===== config.mk =====
export PLATFORM = ihp-sg13g2
export DESIGN_NAME = calc_sequencer
export DESIGN_NICKNAME = d
export VERILOG_FILES = /design/src/rtl/calc_sequencer_pkg.sv /design/src/rtl/calc_entry_timer.sv /design/src/rtl/calc_sequencer.sv
export SDC_FILE = /design/constraint.sdc
export NUM_CORES = 1
export LEC_CHECK = 0
export ABC_AREA = 1
export BUFFER_PORTS_ARGS = -buffer_cell sg13g2_buf_2
export CELL_PAD_IN_SITES_DETAIL_PLACEMENT = 2
export CELL_PAD_IN_SITES_GLOBAL_PLACEMENT = 2
export CORE_ASPECT_RATIO = 1.1
export CORE_MARGIN = 24
export CORE_UTILIZATION = 37
export DETAILED_ROUTE_END_ITERATION = 6
export HOLD_SLACK_MARGIN = 0.03
export PLACE_DENSITY = 0.8
export SLEW_MARGIN = 20
export SYNTH_ARGS = -nofsm -noshare
export SYNTH_HDL_FRONTEND = slang
export SYNTH_SLANG_ARGS = --single-unit

===== constraint.sdc =====
create_clock -name clk -period 1.82 [get_ports clk]
set_input_delay 0.182 -clock clk [delete_from_list [all_inputs] [get_ports clk]]
set_output_delay 0.182 -clock clk [all_outputs]
set_load 0.02 [all_outputs]

===== src/rtl/calc_sequencer_pkg.sv =====
// calc_pkg: shared types and constants for the keypad calculator sequencer.
//   - calc_state_e : sequencer FSM states
//   - REG_A_IDX / REG_B_IDX : register bank slots for operands A and B
//   - OP_ADD/OP_SUB/OP_AND/OP_OR : 2-bit ALU operation codes
//   - DATA_W : operand / result width
package calc_pkg;

  localparam int unsigned DATA_W = 8;

  localparam logic [1:0] REG_A_IDX = 2'd0;
  localparam logic [1:0] REG_B_IDX = 2'd1;

  localparam logic [1:0] OP_ADD = 2'd0;
  localparam logic [1:0] OP_SUB = 2'd1;
  localparam logic [1:0] OP_AND = 2'd2;
  localparam logic [1:0] OP_OR  = 2'd3;

  typedef enum logic [3:0] {
    S_IDLE,
    S_A_HI,
    S_A_LO,
    S_B_HI,
    S_B_LO,
    S_WAIT_OP,
    S_EXEC,
    S_WB,
    S_DONE
  } calc_state_e;

endpackage


===== src/rtl/calc_entry_timer.sv =====
// calc_entry_timer: idle counter for keypad entry.
//   clk, rst_n : clock, asynchronous active-low reset
//   enable     : count only while high; counter is held at zero otherwise
//   restart    : synchronous restart to zero (a key arrived / abort)
//   expire     : single-cycle pulse in the LIMIT-th consecutive idle cycle
module calc_entry_timer #(
  parameter logic [23:0] LIMIT = 24'd10_000_000
) (
  input  logic clk,
  input  logic rst_n,
  input  logic enable,
  input  logic restart,
  output logic expire
);

  logic [23:0] count_q;

  // count_q holds the number of idle cycles already completed, so the
  // LIMIT-th idle cycle is the one that sees LIMIT-1.
  assign expire = enable && !restart && (count_q == LIMIT - 24'd1);

  always_ff @(posedge clk or negedge rst_n) begin
    if (!rst_n) begin
      count_q <= '0;
    end else if (!enable || restart || expire) begin
      count_q <= '0;
    end else begin
      count_q <= count_q + 24'd1;
    end
  end

endmodule


===== src/rtl/calc_sequencer.sv =====
// calc_sequencer: keypad-driven sequencer for a 4x8 register bank and a
// 2-bit-select ALU. Two hex nibbles build operand A (written to R0), two
// more build B (written to R1); start issues one ALU op whose result is
// written back to DEST_REG.
//
// Optional build macro: CALC_ACCUM_EN -- accumulator mode: the result is
// written to R0 and the FSM returns to B entry after DONE.
//
// Ports:
//   clk, rst_n         : clock, asynchronous active-low reset
//   key_valid/key_code : one key per cycle from the keypad encoder
//   op_sel             : ALU op, latched when start is accepted
//   start              : execute, honoured only in WAIT_OP
//   clear              : synchronous abort to IDLE, highest priority
//   alu_out, alu_zero  : combinational ALU result / zero flag
//   addr_a, addr_b     : register bank read addresses
//   addr_wr, wr_data   : register bank write address / data
//   wr_en              : register bank write enable (one-cycle pulse)
//   alu_sel            : ALU operation select
//   busy               : high whenever the FSM is not in IDLE
//   done               : one-cycle pulse after result writeback
//   timeout            : one-cycle pulse on entry abort
//   zero_flag          : ALU zero flag captured at the last writeback
module calc_sequencer
  import calc_pkg::*;
#(
  parameter logic [1:0]  DEST_REG       = 2'd2,
  parameter logic [23:0] TIMEOUT_CYCLES = 24'd10_000_000
) (
  input  logic              clk,
  input  logic              rst_n,
  input  logic              key_valid,
  input  logic [3:0]        key_code,
  input  logic [1:0]        op_sel,
  input  logic              start,
  input  logic              clear,
  input  logic [DATA_W-1:0] alu_out,
  input  logic              alu_zero,
  output logic [1:0]        addr_a,
  output logic [1:0]        addr_b,
  output logic [1:0]        addr_wr,
  output logic [DATA_W-1:0] wr_data,
  output logic              wr_en,
  output logic [1:0]        alu_sel,
  output logic              busy,
  output logic              done,
  output logic              timeout,
  output logic              zero_flag
);

`ifdef CALC_ACCUM_EN
  localparam logic [1:0]  WB_DEST    = REG_A_IDX;
  localparam calc_state_e AFTER_DONE = S_B_HI;
`else
  localparam logic [1:0]  WB_DEST    = DEST_REG;
  localparam calc_state_e AFTER_DONE = S_IDLE;
`endif

  calc_state_e       state_q, state_d;
  logic [3:0]        hi_q, hi_d;
  logic [1:0]        addr_a_d, addr_b_d, addr_wr_d, alu_sel_d;
  logic [DATA_W-1:0] wr_data_d;
  logic              wr_en_d, busy_d, done_d, timeout_d, zero_flag_d;
  logic              entry_active, expire;

  assign entry_active = (state_q == S_A_HI) || (state_q == S_A_LO) ||
                        (state_q == S_B_HI) || (state_q == S_B_LO);

  calc_entry_timer #(
    .LIMIT(TIMEOUT_CYCLES)
  ) u_timer (
    .clk    (clk),
    .rst_n  (rst_n),
    .enable (entry_active),
    .restart(key_valid || clear),
    .expire (expire)
  );

  always_ff @(posedge clk or negedge rst_n) begin
    if (!rst_n) begin
      state_q   <= S_IDLE;
      hi_q      <= '0;
      addr_a    <= '0;
      addr_b    <= '0;
      addr_wr   <= '0;
      wr_data   <= '0;
      wr_en     <= 1'b0;
      alu_sel   <= '0;
      busy      <= 1'b0;
      done      <= 1'b0;
      timeout   <= 1'b0;
      zero_flag <= 1'b0;
    end else begin
      state_q   <= state_d;
      hi_q      <= hi_d;
      addr_a    <= addr_a_d;
      addr_b    <= addr_b_d;
      addr_wr   <= addr_wr_d;
      wr_data   <= wr_data_d;
      wr_en     <= wr_en_d;
      alu_sel   <= alu_sel_d;
      busy      <= busy_d;
      done      <= done_d;
      timeout   <= timeout_d;
      zero_flag <= zero_flag_d;
    end
  end

  // Outputs are registered: each branch sets the value the output must carry
  // in the cycle after the transition (e.g. EXEC addresses are set on the
  // edge entering EXEC, WB write data is alu_out sampled at the end of EXEC).
  always_comb begin
    state_d     = state_q;
    hi_d        = hi_q;
    addr_a_d    = addr_a;
    addr_b_d    = addr_b;
    addr_wr_d   = addr_wr;
    wr_data_d   = wr_data;
    alu_sel_d   = alu_sel;
    zero_flag_d = zero_flag;
    wr_en_d     = 1'b0;
    done_d      = 1'b0;
    timeout_d   = 1'b0;

    if (clear) begin
      state_d = S_IDLE;
    end else if (expire) begin
      state_d   = S_IDLE;
      timeout_d = 1'b1;
    end else begin
      unique case (state_q)
        S_IDLE, S_A_HI: begin
          if (key_valid) begin
            hi_d    = key_code;
            state_d = S_A_LO;
          end
        end
        S_A_LO: begin
          if (key_valid) begin
            wr_en_d   = 1'b1;
            addr_wr_d = REG_A_IDX;
            wr_data_d = {hi_q, key_code};
            state_d   = S_B_HI;
          end
        end
        S_B_HI: begin
          if (key_valid) begin
            hi_d    = key_code;
            state_d = S_B_LO;
          end
        end
        S_B_LO: begin
          if (key_valid) begin
            wr_en_d   = 1'b1;
            addr_wr_d = REG_B_IDX;
            wr_data_d = {hi_q, key_code};
            state_d   = S_WAIT_OP;
          end
        end
        S_WAIT_OP: begin
          if (start) begin
            alu_sel_d = op_sel;
            addr_a_d  = REG_A_IDX;
            addr_b_d  = REG_B_IDX;
            state_d   = S_EXEC;
          end
        end
        S_EXEC: begin
          wr_en_d     = 1'b1;
          addr_wr_d   = WB_DEST;
          wr_data_d   = alu_out;
          zero_flag_d = alu_zero;
          state_d     = S_WB;
        end
        S_WB: begin
          done_d  = 1'b1;
          state_d = S_DONE;
        end
        S_DONE: begin
          state_d = AFTER_DONE;
        end
        default: begin
          state_d = S_IDLE;
        end
      endcase
    end

    busy_d = (state_d != S_IDLE);
  end

endmodule


==> results.toml, run 1 <==
[synthesis]
yosysTopAreaCellShare_pct = 57.1
synth_xor_xnor_area_share_pct = 0.345
yosysMostFrequentCell = "dfrbpq_1"
synth_area_leader_cell = "dfrbpq_1"
muxShareOfSynthArea_pct = 3.45
synth_comb_area_leader = "simple AND/OR/NAND/NOR gates"
ys_top_cells_by_area = "dfrbpq_1 57%, nor2_1 6.7%, nor3_1 5.4%"
synth-seq-cells = 49
postSynth.topFlopCell = "dfrbpq_1"
yosys.area_share.simple_pct = 27.4
ys_top_cells_by_count = "49 x dfrbpq_1, 39 x nor2_1, 33 x inv_1, 25 x nand2_1, 25 x nor3_1"
netlist_area_um2 = 4200
syn-instance-count = 258
synth-seq-area-share_pct = 57.1
synth_compound_area_share_pct = 6.00
synth_cell_type_count = 24
ys.warnings.count = 1
postSynthAreaPerCell_um2 = 16.3

[floorplan]
ioPinCount = 41
die_width_um = 150
start_util_pct = 39.2
dieHeight_um = 160
fp.coreArea_um2 = 10700
tapCellCount = 0
dieArea_um2 = 23900
num_rows = 28

[cells_and_area]
final_cell_area_um2 = 4840
stdcell_count = 325
area_delta_synth_final_pct = 15.2
final_core_utilization_pct = 45.2
final_stage_net_count = 340
post_route_cells_drive_above_1_share_pct = 20.0
n_antenna_cell = 0

[setup_path]
critical_path_class = "reg2reg"
critPathRequiredTime_ns = 1.95
timing.critical_path.to_type = "flip-flop"
critical-path-max-stage-delay_ns = 0.24
startpoint_type_of_the_worst_setup_path = "flip-flop"
buffer_and_inverter_count_on_the_worst_path = 0
path_delay_family = "simple AND/OR/NAND/NOR gates"
critical-path-top-cell-by-count = "nor3_2"
critical-path-slowest-cell = "nand4_1"
crit_chain = "nand2_2, nor3_2, nand4_1, nor3_2, nand4_1, nor3_2, nand2_2, nor2_2, nand3_1, nor2b_1"
critical_path_at_ns = 1.76
worstPathMaxFanout = 5

[drt]
routed_wl_um = 8510
vias = 1886
metal4_wirelength_um = 55
wl_metal3_um = 3710
routed_via_density = 5.80
routedLengthmetal2_um = 4750
drc = 0
ant_nets = 0
drtIter0Drc = 74
drt-pass1-iter-count = 4
post_drt_wl_per_cell_um = 26.2

[grt]
grtUsagemetal2_pct = 12.5
grt_busiest_layer = "Metal2"
wire_length_of_the_first_global_routing_pass_um = 13800
global_route.usage.metal3_pct = 8.41
grt_pass1_vias = 2137
maximum_number_of_pins_on_one_net_before_global_route_repair = 9
globalRoutemetal4Util_pct = 0
grt-ovfl-total = 0
grt_antenna_before_repair = 0
track_usage_pct = 5.14

[timing]
skew_ns = 0.00681
clock.fmax_mhz = 613
timing.final.max_slew_violations = 0
report.final.setup_viol = 0
rsz0062_at_grt = "yes"
hold_viol = 0
worst_slew_pin_slew_ns = 0.273
share_of_the_clock_period_used_by_the_worst_path_after_layout_pct = 89.6
fin_worst_hold_slack_ns = 0.118
final_period_minus_worst_setup_slack_ns = 1.63
slew_headroom_pct = 89.1
fanout_violations = 0

[clock_tree]
worst_setup_hold_path_clk_slew_ns = 0.05
cts_made_buffers = 9
cts_tree = "built"
clock_tree.htree_level_count = 3
maximum_count_of_clock_buffers_along_a_single_path = 2
insertion_delay_ns = 0.23
clock_tree.root_cell = "buf_4"
cts_num_sinks = 49

[place]
dpl_cell_area_um2 = 4630
dp.final_hpwl_um = 6670
finalWeightedCongestion = 0.504
dpl.cell_count = 307
port_buffers = 37

[run]
drv_cap = 0

[pwr]
share_clk_of_total_power_pct = 18.7
comb_power_share_pct = 11.2
cellLeakagePower_nw = 375
intPower_w = 0.00189
share_seq_of_total_power_pct = 70.1
net-switching-power_w = 0.000431
switching_share_of_power_pct = 18.6
power_w = 0.00232
power_per_cell_area_nw_per_um2 = 479
irDropWorstVdd_mv = 3.78

[run_status]
status = "finished, final reports clean"

[min_path]
hp-class = "in2reg"
## sequential cells by signal, summed over array words and instances, names as in the netlist
| signal | cells |
|---|---|
| u_timer.count_q | 24 |
| wr_data | 8 |
| hi_q | 4 |
| state_q | 3 |
| addr_wr | 2 |
| alu_sel | 2 |
| addr_b | 1 |
| busy | 1 |
| done | 1 |
| timeout | 1 |
| wr_en | 1 |
| zero_flag | 1 |
## layer usage
metal	vias up	part of all wire, %
Metal5	-	0
Metal4	0	0.65
Metal3	10	44
Metal2	866	56
Metal1	1010	-
## placed cells by master (no fill, tap or decap), types with 2 or more instances in the layout
master     n
dfrbpq_1  49
buf_2     40
inv_1     38
nor2_1    36
nand2_1   24
nor3_1    24
buf_1     16
a21oi_1   14
nor2b_1   14
o21ai_1   11
buf_4      9
mux2_1     8
nand4_1    7
nand2_2    4
nor3_2     4
nor2_2     4
nand2b_1   4
nor4_1     4
nand3_1    3
tielo      3
inv_2      2
a21o_1     2
## through the flow
stage	TNS, ns	setup WS, ns
2_1_floorplan	0	0.260
4_1_cts	0	0.0219
6_report	0	0.188
5_1_grt	-0.000778	-0.000778
3_5_place_dp	0	0.0206
3_3_place_gp	0	0.0824
## area by class of cell
class	count	area [um2]
tie cells	3	21.8
clock inverters	7	38.1
clock buffers	9	131
flip-flops and latches	49	2400
fillers	724	5880
inverters	33	183
multi-input cells	168	1590
repair buffers	56	479
## worst paths after layout
check	startpoint	to	cells past startpoint	slack, ns
setup / recovery	u_timer.count_q[0]	u_timer.count_q[23]	10	0.19
hold / removal	clear	done	2	0.12
setup reg to reg	u_timer.count_q[0]	u_timer.count_q[23]	10	0.19
hold reg to reg	u_timer.count_q[0]	u_timer.count_q[0]	1	0.29
max in group asynchronous	rst_n	timeout	3	1.14
min in group asynchronous	rst_n	u_timer.count_q[15]	1	0.20
## power groups by stage
| stage | clock [W] | combinational (W) | sequential, W |
|---|---|---|---|
| CTS | 0.000455 | 0.000265 | 0.00163 |
| global placement | 0 | 0.000256 | 0.00164 |
| floorplan | 0 | 0.0000992 | 0.00168 |
| finish | 0.000434 | 0.000260 | 0.00163 |
| detailed placement | 0 | 0.000264 | 0.00165 |
| global route | 0.000498 | 0.000292 | 0.00163 |
## kinds of logic after synthesis
| group | Yosys count |
|---|---|
| compound gates | 27 |
| simple gates | 132 |
| mux | 8 |
| xor+xnor | 1 |
| flops | 49 |
| buf+inv | 40 |
| other cells | 1 |
## timing repair
| action | in CTS | in global routing |
|---|---|---|
| setup buffers | 0 | 2 |
| cloned | 0 | 0 |
| gates resized for setup | 1 | 8 |
| hold buffers | 0 | 0 |
| setup endpoints to repair | 4 | 38 |
| pin swaps | 0 | 2 |
Note: power is estimated with default switching activity, not from simulation.
==> run 2: changes to the inputs <==
--- a/config.mk
+++ b/config.mk
@@ -15,6 +15,7 @@
 export DETAILED_ROUTE_END_ITERATION = 6
 export HOLD_SLACK_MARGIN = 0.03
 export PLACE_DENSITY = 0.8
+export RECOVER_POWER = 50
 export SLEW_MARGIN = 20
 export SYNTH_ARGS = -nofsm -noshare
 export SYNTH_HDL_FRONTEND = slang
==> run 2 against run 1 <==
Critical path depth did not move. Sequential cell count did not move. Total power fell by 0.12%. Cell area fell by 0.30%. First-iteration DRC count rose by 2.7%. Via count rose by 0.11%. Sequential share of layout area rose by 0.15 points. Non-clock buffer count did not move. Register-to-register slack barely moved. Critical endpoint unchanged. Largest cell class unchanged. Largest power group unchanged.
==> results.toml, run 2 (synthesis gave the netlist of run 1 again) <==
[grt]
maximum_number_of_pins_on_one_net_before_global_route_repair = 9
wire_length_of_the_first_global_routing_pass_um = 13800
grt_antenna_before_repair = 0
grt_pass1_vias = 2137
grt-ovfl-total = 0
track_usage_pct = 5.14

[clock_tree]
worst_setup_hold_path_clk_slew_ns = 0.05
cts_tree = "built"
cts_made_buffers = 9
cts_hold_buf = 0
insertion_delay_ns = 0.23
maximum_count_of_clock_buffers_along_a_single_path = 2
clock_tree.htree_level_count = 3
clock_tree.root_cell = "buf_4"
cts_num_sinks = 49

[drt]
drt-pass1-iter-count = 4
wl_metal3_um = 3690
routed_wl_um = 8490
post_drt_wl_per_cell_um = 26.1
drtIter0Drc = 76
drc = 0
routed_via_density = 5.81
vias = 1888
ant_nets = 0
metal4_wirelength_um = 100
routedLengthmetal2_um = 4690

[floorplan]
num_rows = 28
start_util_pct = 39.2
tapCellCount = 0
fp.coreArea_um2 = 10700
dieArea_um2 = 23900
die_width_um = 150
ioPinCount = 41
dieHeight_um = 160

[cells_and_area]
area_delta_synth_final_pct = 14.8
n_antenna_cell = 0
post_route_cells_drive_above_1_share_pct = 17.5
reg_top3 = "u_timer.count_q x24, wr_data x8, hi_q x4"
final_stage_net_count = 340
final_common_cell = "dfrbpq_1"
leading_cell_types_in_the_layout_fill_and_taps_excluded = "49 x dfrbpq_1, 38 x inv_1, 36 x nor2_1, 32 x buf_2"
registers.top_by_ff_count = "u_timer.count_q"
largest_register_ff_count = 24
stdcell_count = 325

[pwr]
cellLeakagePower_nw = 375
irDropWorstVdd_mv = 3.02
power_w = 0.00232
power_per_cell_area_nw_per_um2 = 480

[place]
port_buffers = 37
finalWeightedCongestion = 0.504
dp.final_hpwl_um = 6670
dpl.cell_count = 307
detailedPlace.worstSlack_ns = 0.0206

[setup_path]
critical_path_start = "u_timer.count_q[0]"
worst_r2r_startpoint = "u_timer.count_q[0]"
startpoint_type_of_the_worst_setup_path = "flip-flop"
critical_path_class = "reg2reg"
ff2ff_path_depth = 10
critPathRequiredTime_ns = 1.95
worstPathMaxFanout = 5
critical_path_at_ns = 1.76
timing.critical_path.to_type = "flip-flop"

[timing]
skew_ns = 0.00681
worst_slew_pin_slew_ns = 0.273
timing.final.max_slew_violations = 0
share_of_the_clock_period_used_by_the_worst_path_after_layout_pct = 89.6
slew_headroom_pct = 89.1
clock.fmax_mhz = 613
setup_slack_ns = 0.188
report.final.setup_viol = 0
rsz0062_at_grt = "yes"
hold_viol = 0
final_period_minus_worst_setup_slack_ns = 1.63
fanout_violations = 0

[min_path]
hold_depth = 2
hold_start = "clear"
hp-class = "in2reg"

[run_status]
status = "finished, final reports clean"

[run]
drv_cap = 0
## run 2: repair_timing
action,in CTS,in global routing
setup buffers,0,2
pin swaps,0,2
resized for setup,1,8
setup endpoints to repair,4,38
## run 2: final timing paths
| path | endpoint | slack, ns |
|---|---|---|
| setup / recovery | u_timer.count_q[23] | 0.19 |
| hold / removal | done | 0.12 |
| setup reg to reg | u_timer.count_q[23] | 0.19 |
| hold reg to reg | u_timer.count_q[0] | 0.29 |
| min in group asynchronous | u_timer.count_q[15] | 0.29 |
| max in group asynchronous | timeout | 0.98 |
## run 2: cell type report
type | instances | area [um2]
tie cells | 3 | 21.8
inverters | 33 | 183
repair buffers | 56 | 464
clock inverters | 7 | 38.1
fillers | 728 | 5890
clock buffers | 9 | 131
flip-flops and latches | 49 | 2400
multi-input cells | 168 | 1590
## run 2: power breakdown
part           switching, W  internal (W)
sequential        0.0000396       0.00159
combinational      0.000152      0.000105
clock              0.000239      0.000194
## run 2: through the flow
stage / cell area (um2) / setup TNS, ns / hold WS, ns / utilization (%)
after floorplan: 4220 / 0 / 0.248 / -
after global placement: 4630 / 0 / 0.270 / 43.2
after detailed placement: 4630 / 0 / 0.279 / 43.2
after CTS: 4800 / 0 / 0.101 / 44.8
after global routing: 4830 / -0.000778 / 0.0964 / 45.0
final: 4830 / 0 / 0.118 / 45.0
## run 2: routing by layer
metal	up-vias	part of all wire [%]	global-route usage, %
Metal1	1010	-	-
Metal2	864	55	12.5
Metal3	14	44	8.41
Metal4	0	1.2	0
Metal5	-	0	0
## run 2: critical path: stages, from the launching register on
cell and delay (ns):
dfrbpq_1 0.21, nand2_2 0.08, nor3_2 0.12, nand4_1 0.18
nor3_2 0.12, nand4_1 0.24, nor3_2 0.18, nand2_2 0.09
nor2_2 0.13, nand3_1 0.09, nor2b_1 0.08
==> run 3: changes to the inputs <==
--- a/config.mk
+++ b/config.mk
@@ -5,13 +5,12 @@
 export SDC_FILE = /design/constraint.sdc
 export NUM_CORES = 1
 export LEC_CHECK = 0
-export ABC_AREA = 1
 export BUFFER_PORTS_ARGS = -buffer_cell sg13g2_buf_2
 export CELL_PAD_IN_SITES_DETAIL_PLACEMENT = 2
 export CELL_PAD_IN_SITES_GLOBAL_PLACEMENT = 2
 export CORE_ASPECT_RATIO = 1.1
 export CORE_MARGIN = 24
-export CORE_UTILIZATION = 37
+export CORE_UTILIZATION = 39
 export DETAILED_ROUTE_END_ITERATION = 6
 export HOLD_SLACK_MARGIN = 0.03
 export PLACE_DENSITY = 0.8
==> run 3 against run 2 <==
Clock-buffer cell count unchanged. Area after synthesis up 3.4%. Cell count down 12%. Cell area up 0.26%. Combinational power about the same. Highest routed layer unchanged. Register-to-register slack better by 0.09 ns. Maximum frequency up 6.2%. Sequential share of layout area down 0.13 points. Worst setup slack better by 0.095 ns. Die area down 1.3%. Via count down 6.9%. Critical path depth down 4.
==> results.toml, run 3 <==
[synthesis]
synth_area_leader_cell = "dfrbpq_1"
ys_top_cells_by_area = "dfrbpq_1 55%, mux2_1 10%, xnor2_1 6.3%"
synth-seq-area-share_pct = 55.2
ys_top_cells_by_count = "49 x dfrbpq_1, 36 x nor2_1, 24 x mux2_1, 19 x xnor2_1"
ys.warnings.count = 1
synth-seq-cells = 49
netlist_area_um2 = 4350
yosysTopAreaCellShare_pct = 55.2
synth_cell_type_count = 31
yosysMostFrequentCell = "dfrbpq_1"
syn-instance-count = 226
postSynth.topFlopCell = "dfrbpq_1"
postSynthAreaPerCell_um2 = 19.2

[run_status]
status = "finished, final reports clean"

[cells_and_area]
area_delta_synth_final_pct = 11.4
leading_cell_types_in_the_layout_fill_and_taps_excluded = "49 x dfrbpq_1, 37 x nor2_1, 28 x buf_2, 24 x mux2_1, 23 x buf_1"
final_stage_net_count = 301
n_antenna_cell = 0
largest_register_ff_count = 24
final_common_cell = "dfrbpq_1"
registers.top_by_ff_count = "u_timer.count_q"
stdcell_count = 286
reg_top3 = "u_timer.count_q x24, wr_data x8, hi_q x4"
layout.filler_cells = 697
post_route_cells_drive_above_1_share_pct = 14.0

[place]
dpl.cell_count = 270
port_buffers = 37
finalWeightedCongestion = 0.490
dp.final_hpwl_um = 6610

[timing]
clock.fmax_mhz = 651
worst_slew_pin_slew_ns = 0.391
report.final.setup_viol = 0
final_period_minus_worst_setup_slack_ns = 1.54
final.setup.tns_ns = 0
timing.final.max_slew_violations = 0
skew_ns = 0.00617
rsz0062_at_grt = "no"
share_of_the_clock_period_used_by_the_worst_path_after_layout_pct = 84.4
hold_viol = 0
fanout_violations = 0
slew_headroom_pct = 84.4

[grt]
grt_antenna_before_repair = 0
track_usage_pct = 5.23
wire_length_of_the_first_global_routing_pass_um = 13700
grt-ovfl-total = 0
grt_pass1_vias = 1979
maximum_number_of_pins_on_one_net_before_global_route_repair = 9

[setup_path]
critical-path-max-stage-delay_ns = 0.33
buffer_and_inverter_count_on_the_worst_path = 1
critical_path_class = "reg2reg"
worst_r2r_startpoint = "u_timer.count_q[0]"
critical_path_at_ns = 1.66
critical_path_start = "u_timer.count_q[0]"
timing.reg2reg.setup_slack_ns = 0.28
crit_chain = "nand4_1, nor4_1, nand4_1, nand2b_2, buf_1, nor2_1"
critical-path-slowest-cell = "nand4_1"
critical-path-top-cell-by-count = "nand4_1"
critPathCapture = "u_timer.count_q[1]"
startpoint_type_of_the_worst_setup_path = "flip-flop"
rr_endpoint = "u_timer.count_q[1]"
timing.critical_path.depth = 6
ff2ff_path_depth = 6
path_delay_family = "simple AND/OR/NAND/NOR gates"
timing.critical_path.to_type = "flip-flop"
worstPathMaxFanout = 8
critPathRequiredTime_ns = 1.94

[drt]
drt-pass1-iter-count = 4
vias = 1757
ant_nets = 0
routed_wl_um = 8560
drtIter0Drc = 57
routed_via_density = 6.14
drc = 0
post_drt_wl_per_cell_um = 29.9

[floorplan]
dieHeight_um = 159
tapCellCount = 0
dieArea_um2 = 23600
start_util_pct = 40.9
fp.coreArea_um2 = 10600
num_rows = 28
ioPinCount = 41
die_width_um = 149

[clock_tree]
cts-resized-gates = 0
maximum_count_of_clock_buffers_along_a_single_path = 2
cts_num_sinks = 49
cts_setup_buffers = 0
cts_made_buffers = 9
worst_setup_hold_path_clk_slew_ns = 0.05
clock_tree.root_cell = "buf_4"
clock_tree.htree_level_count = 3
insertion_delay_ns = 0.24
cts_tree = "built"
cts_hold_buf = 0

[pwr]
irDropWorstVdd_mv = 3.69
power_per_cell_area_nw_per_um2 = 479
cellLeakagePower_nw = 370

[min_path]
hp-class = "in2reg"

[run]
drv_cap = 0
==> run 3: power by group <==
part | internal, W | switching (W)
Clock | 0.000194 | 0.000252
Combinational | 0.000120 | 0.000138
Sequential | 0.00158 | 0.0000357
Total | 0.00190 | 0.000425
==> run 3: final cells by class <==
| class | instances | area [um2] | share of cell area, % |
|---|---|---|---|
| repair buffers | 51 | 421 | 8.70 |
| inverters | 10 | 54.4 | 1.12 |
| clock inverters | 7 | 38.1 | 0.787 |
| flip-flops and latches | 49 | 2400 | 49.6 |
| clock buffers | 9 | 131 | 2.70 |
| tie cells | 3 | 21.8 | 0.450 |
| multi-input cells | 157 | 1770 | 36.7 |
==> run 3: per-stage QoR <==
step           worst slack (ns)  total power (W)  util [%]  hold slack, ns  instance area [um2]
6_report                  0.283          0.00232      45.6           0.131                 4840
3_5_place_dp              0.279          0.00191      44.2           0.292                 4690
4_1_cts                   0.277          0.00235      45.8           0.121                 4860
3_3_place_gp              0.410          0.00190      44.2           0.288                 4690
5_1_grt                   0.107          0.00241      45.6           0.101                 4840
2_1_floorplan             0.701          0.00178         -           0.279                 4360
==> run 3: logic make-up (layout without fill, tap and decap cells) <==
kind of cell              after synthesis  in the layout  synth area share (%)
AOI/OAI and AO/OA                      10             10                  2.42
xor gates and xnor gates               23             23                  7.68
buffers and inverters                  19             77                  3.71
DFF                                    49             49                  55.2
muxes                                  24             24                  10.0
other                                   1              3                 0.167
and+or+nand+nor                       100            100                  20.8
==> run 3: worst register-to-register path, stage delays in order, from the launching register on <==
cell and delay, ns:
dfrbpq_1 0.25, nand4_1 0.19, nor4_1 0.19, nand4_1 0.33, nand2b_2 0.18, buf_1 0.21, nor2_1 0.08
==> run 3: per-layer routing <==
metal   global-route usage, %  vias to the layer above  wire (um)
Metal3                   7.21                       11       3230
Metal1                      -                      924          -
Metal4                      0                        0         62
Metal5                      0                        -          0
Metal2                   14.5                      822       5270
==> run 3: worst min path at each step <==
| stage | from | end | depth (start not counted) |
|---|---|---|---|
| 6_report | op_sel[1] | alu_sel[1] | 2 |
| 5_1_grt | op_sel[1] | alu_sel[1] | 2 |
| 4_1_cts | alu_zero | zero_flag | 2 |
| 3_5_place_dp | addr_wr[1] | addr_wr[1] | 2 |
| 3_3_place_gp | addr_wr[1] | addr_wr[1] | 2 |
| 2_1_floorplan | rst_n | addr_b[0] | 0 |
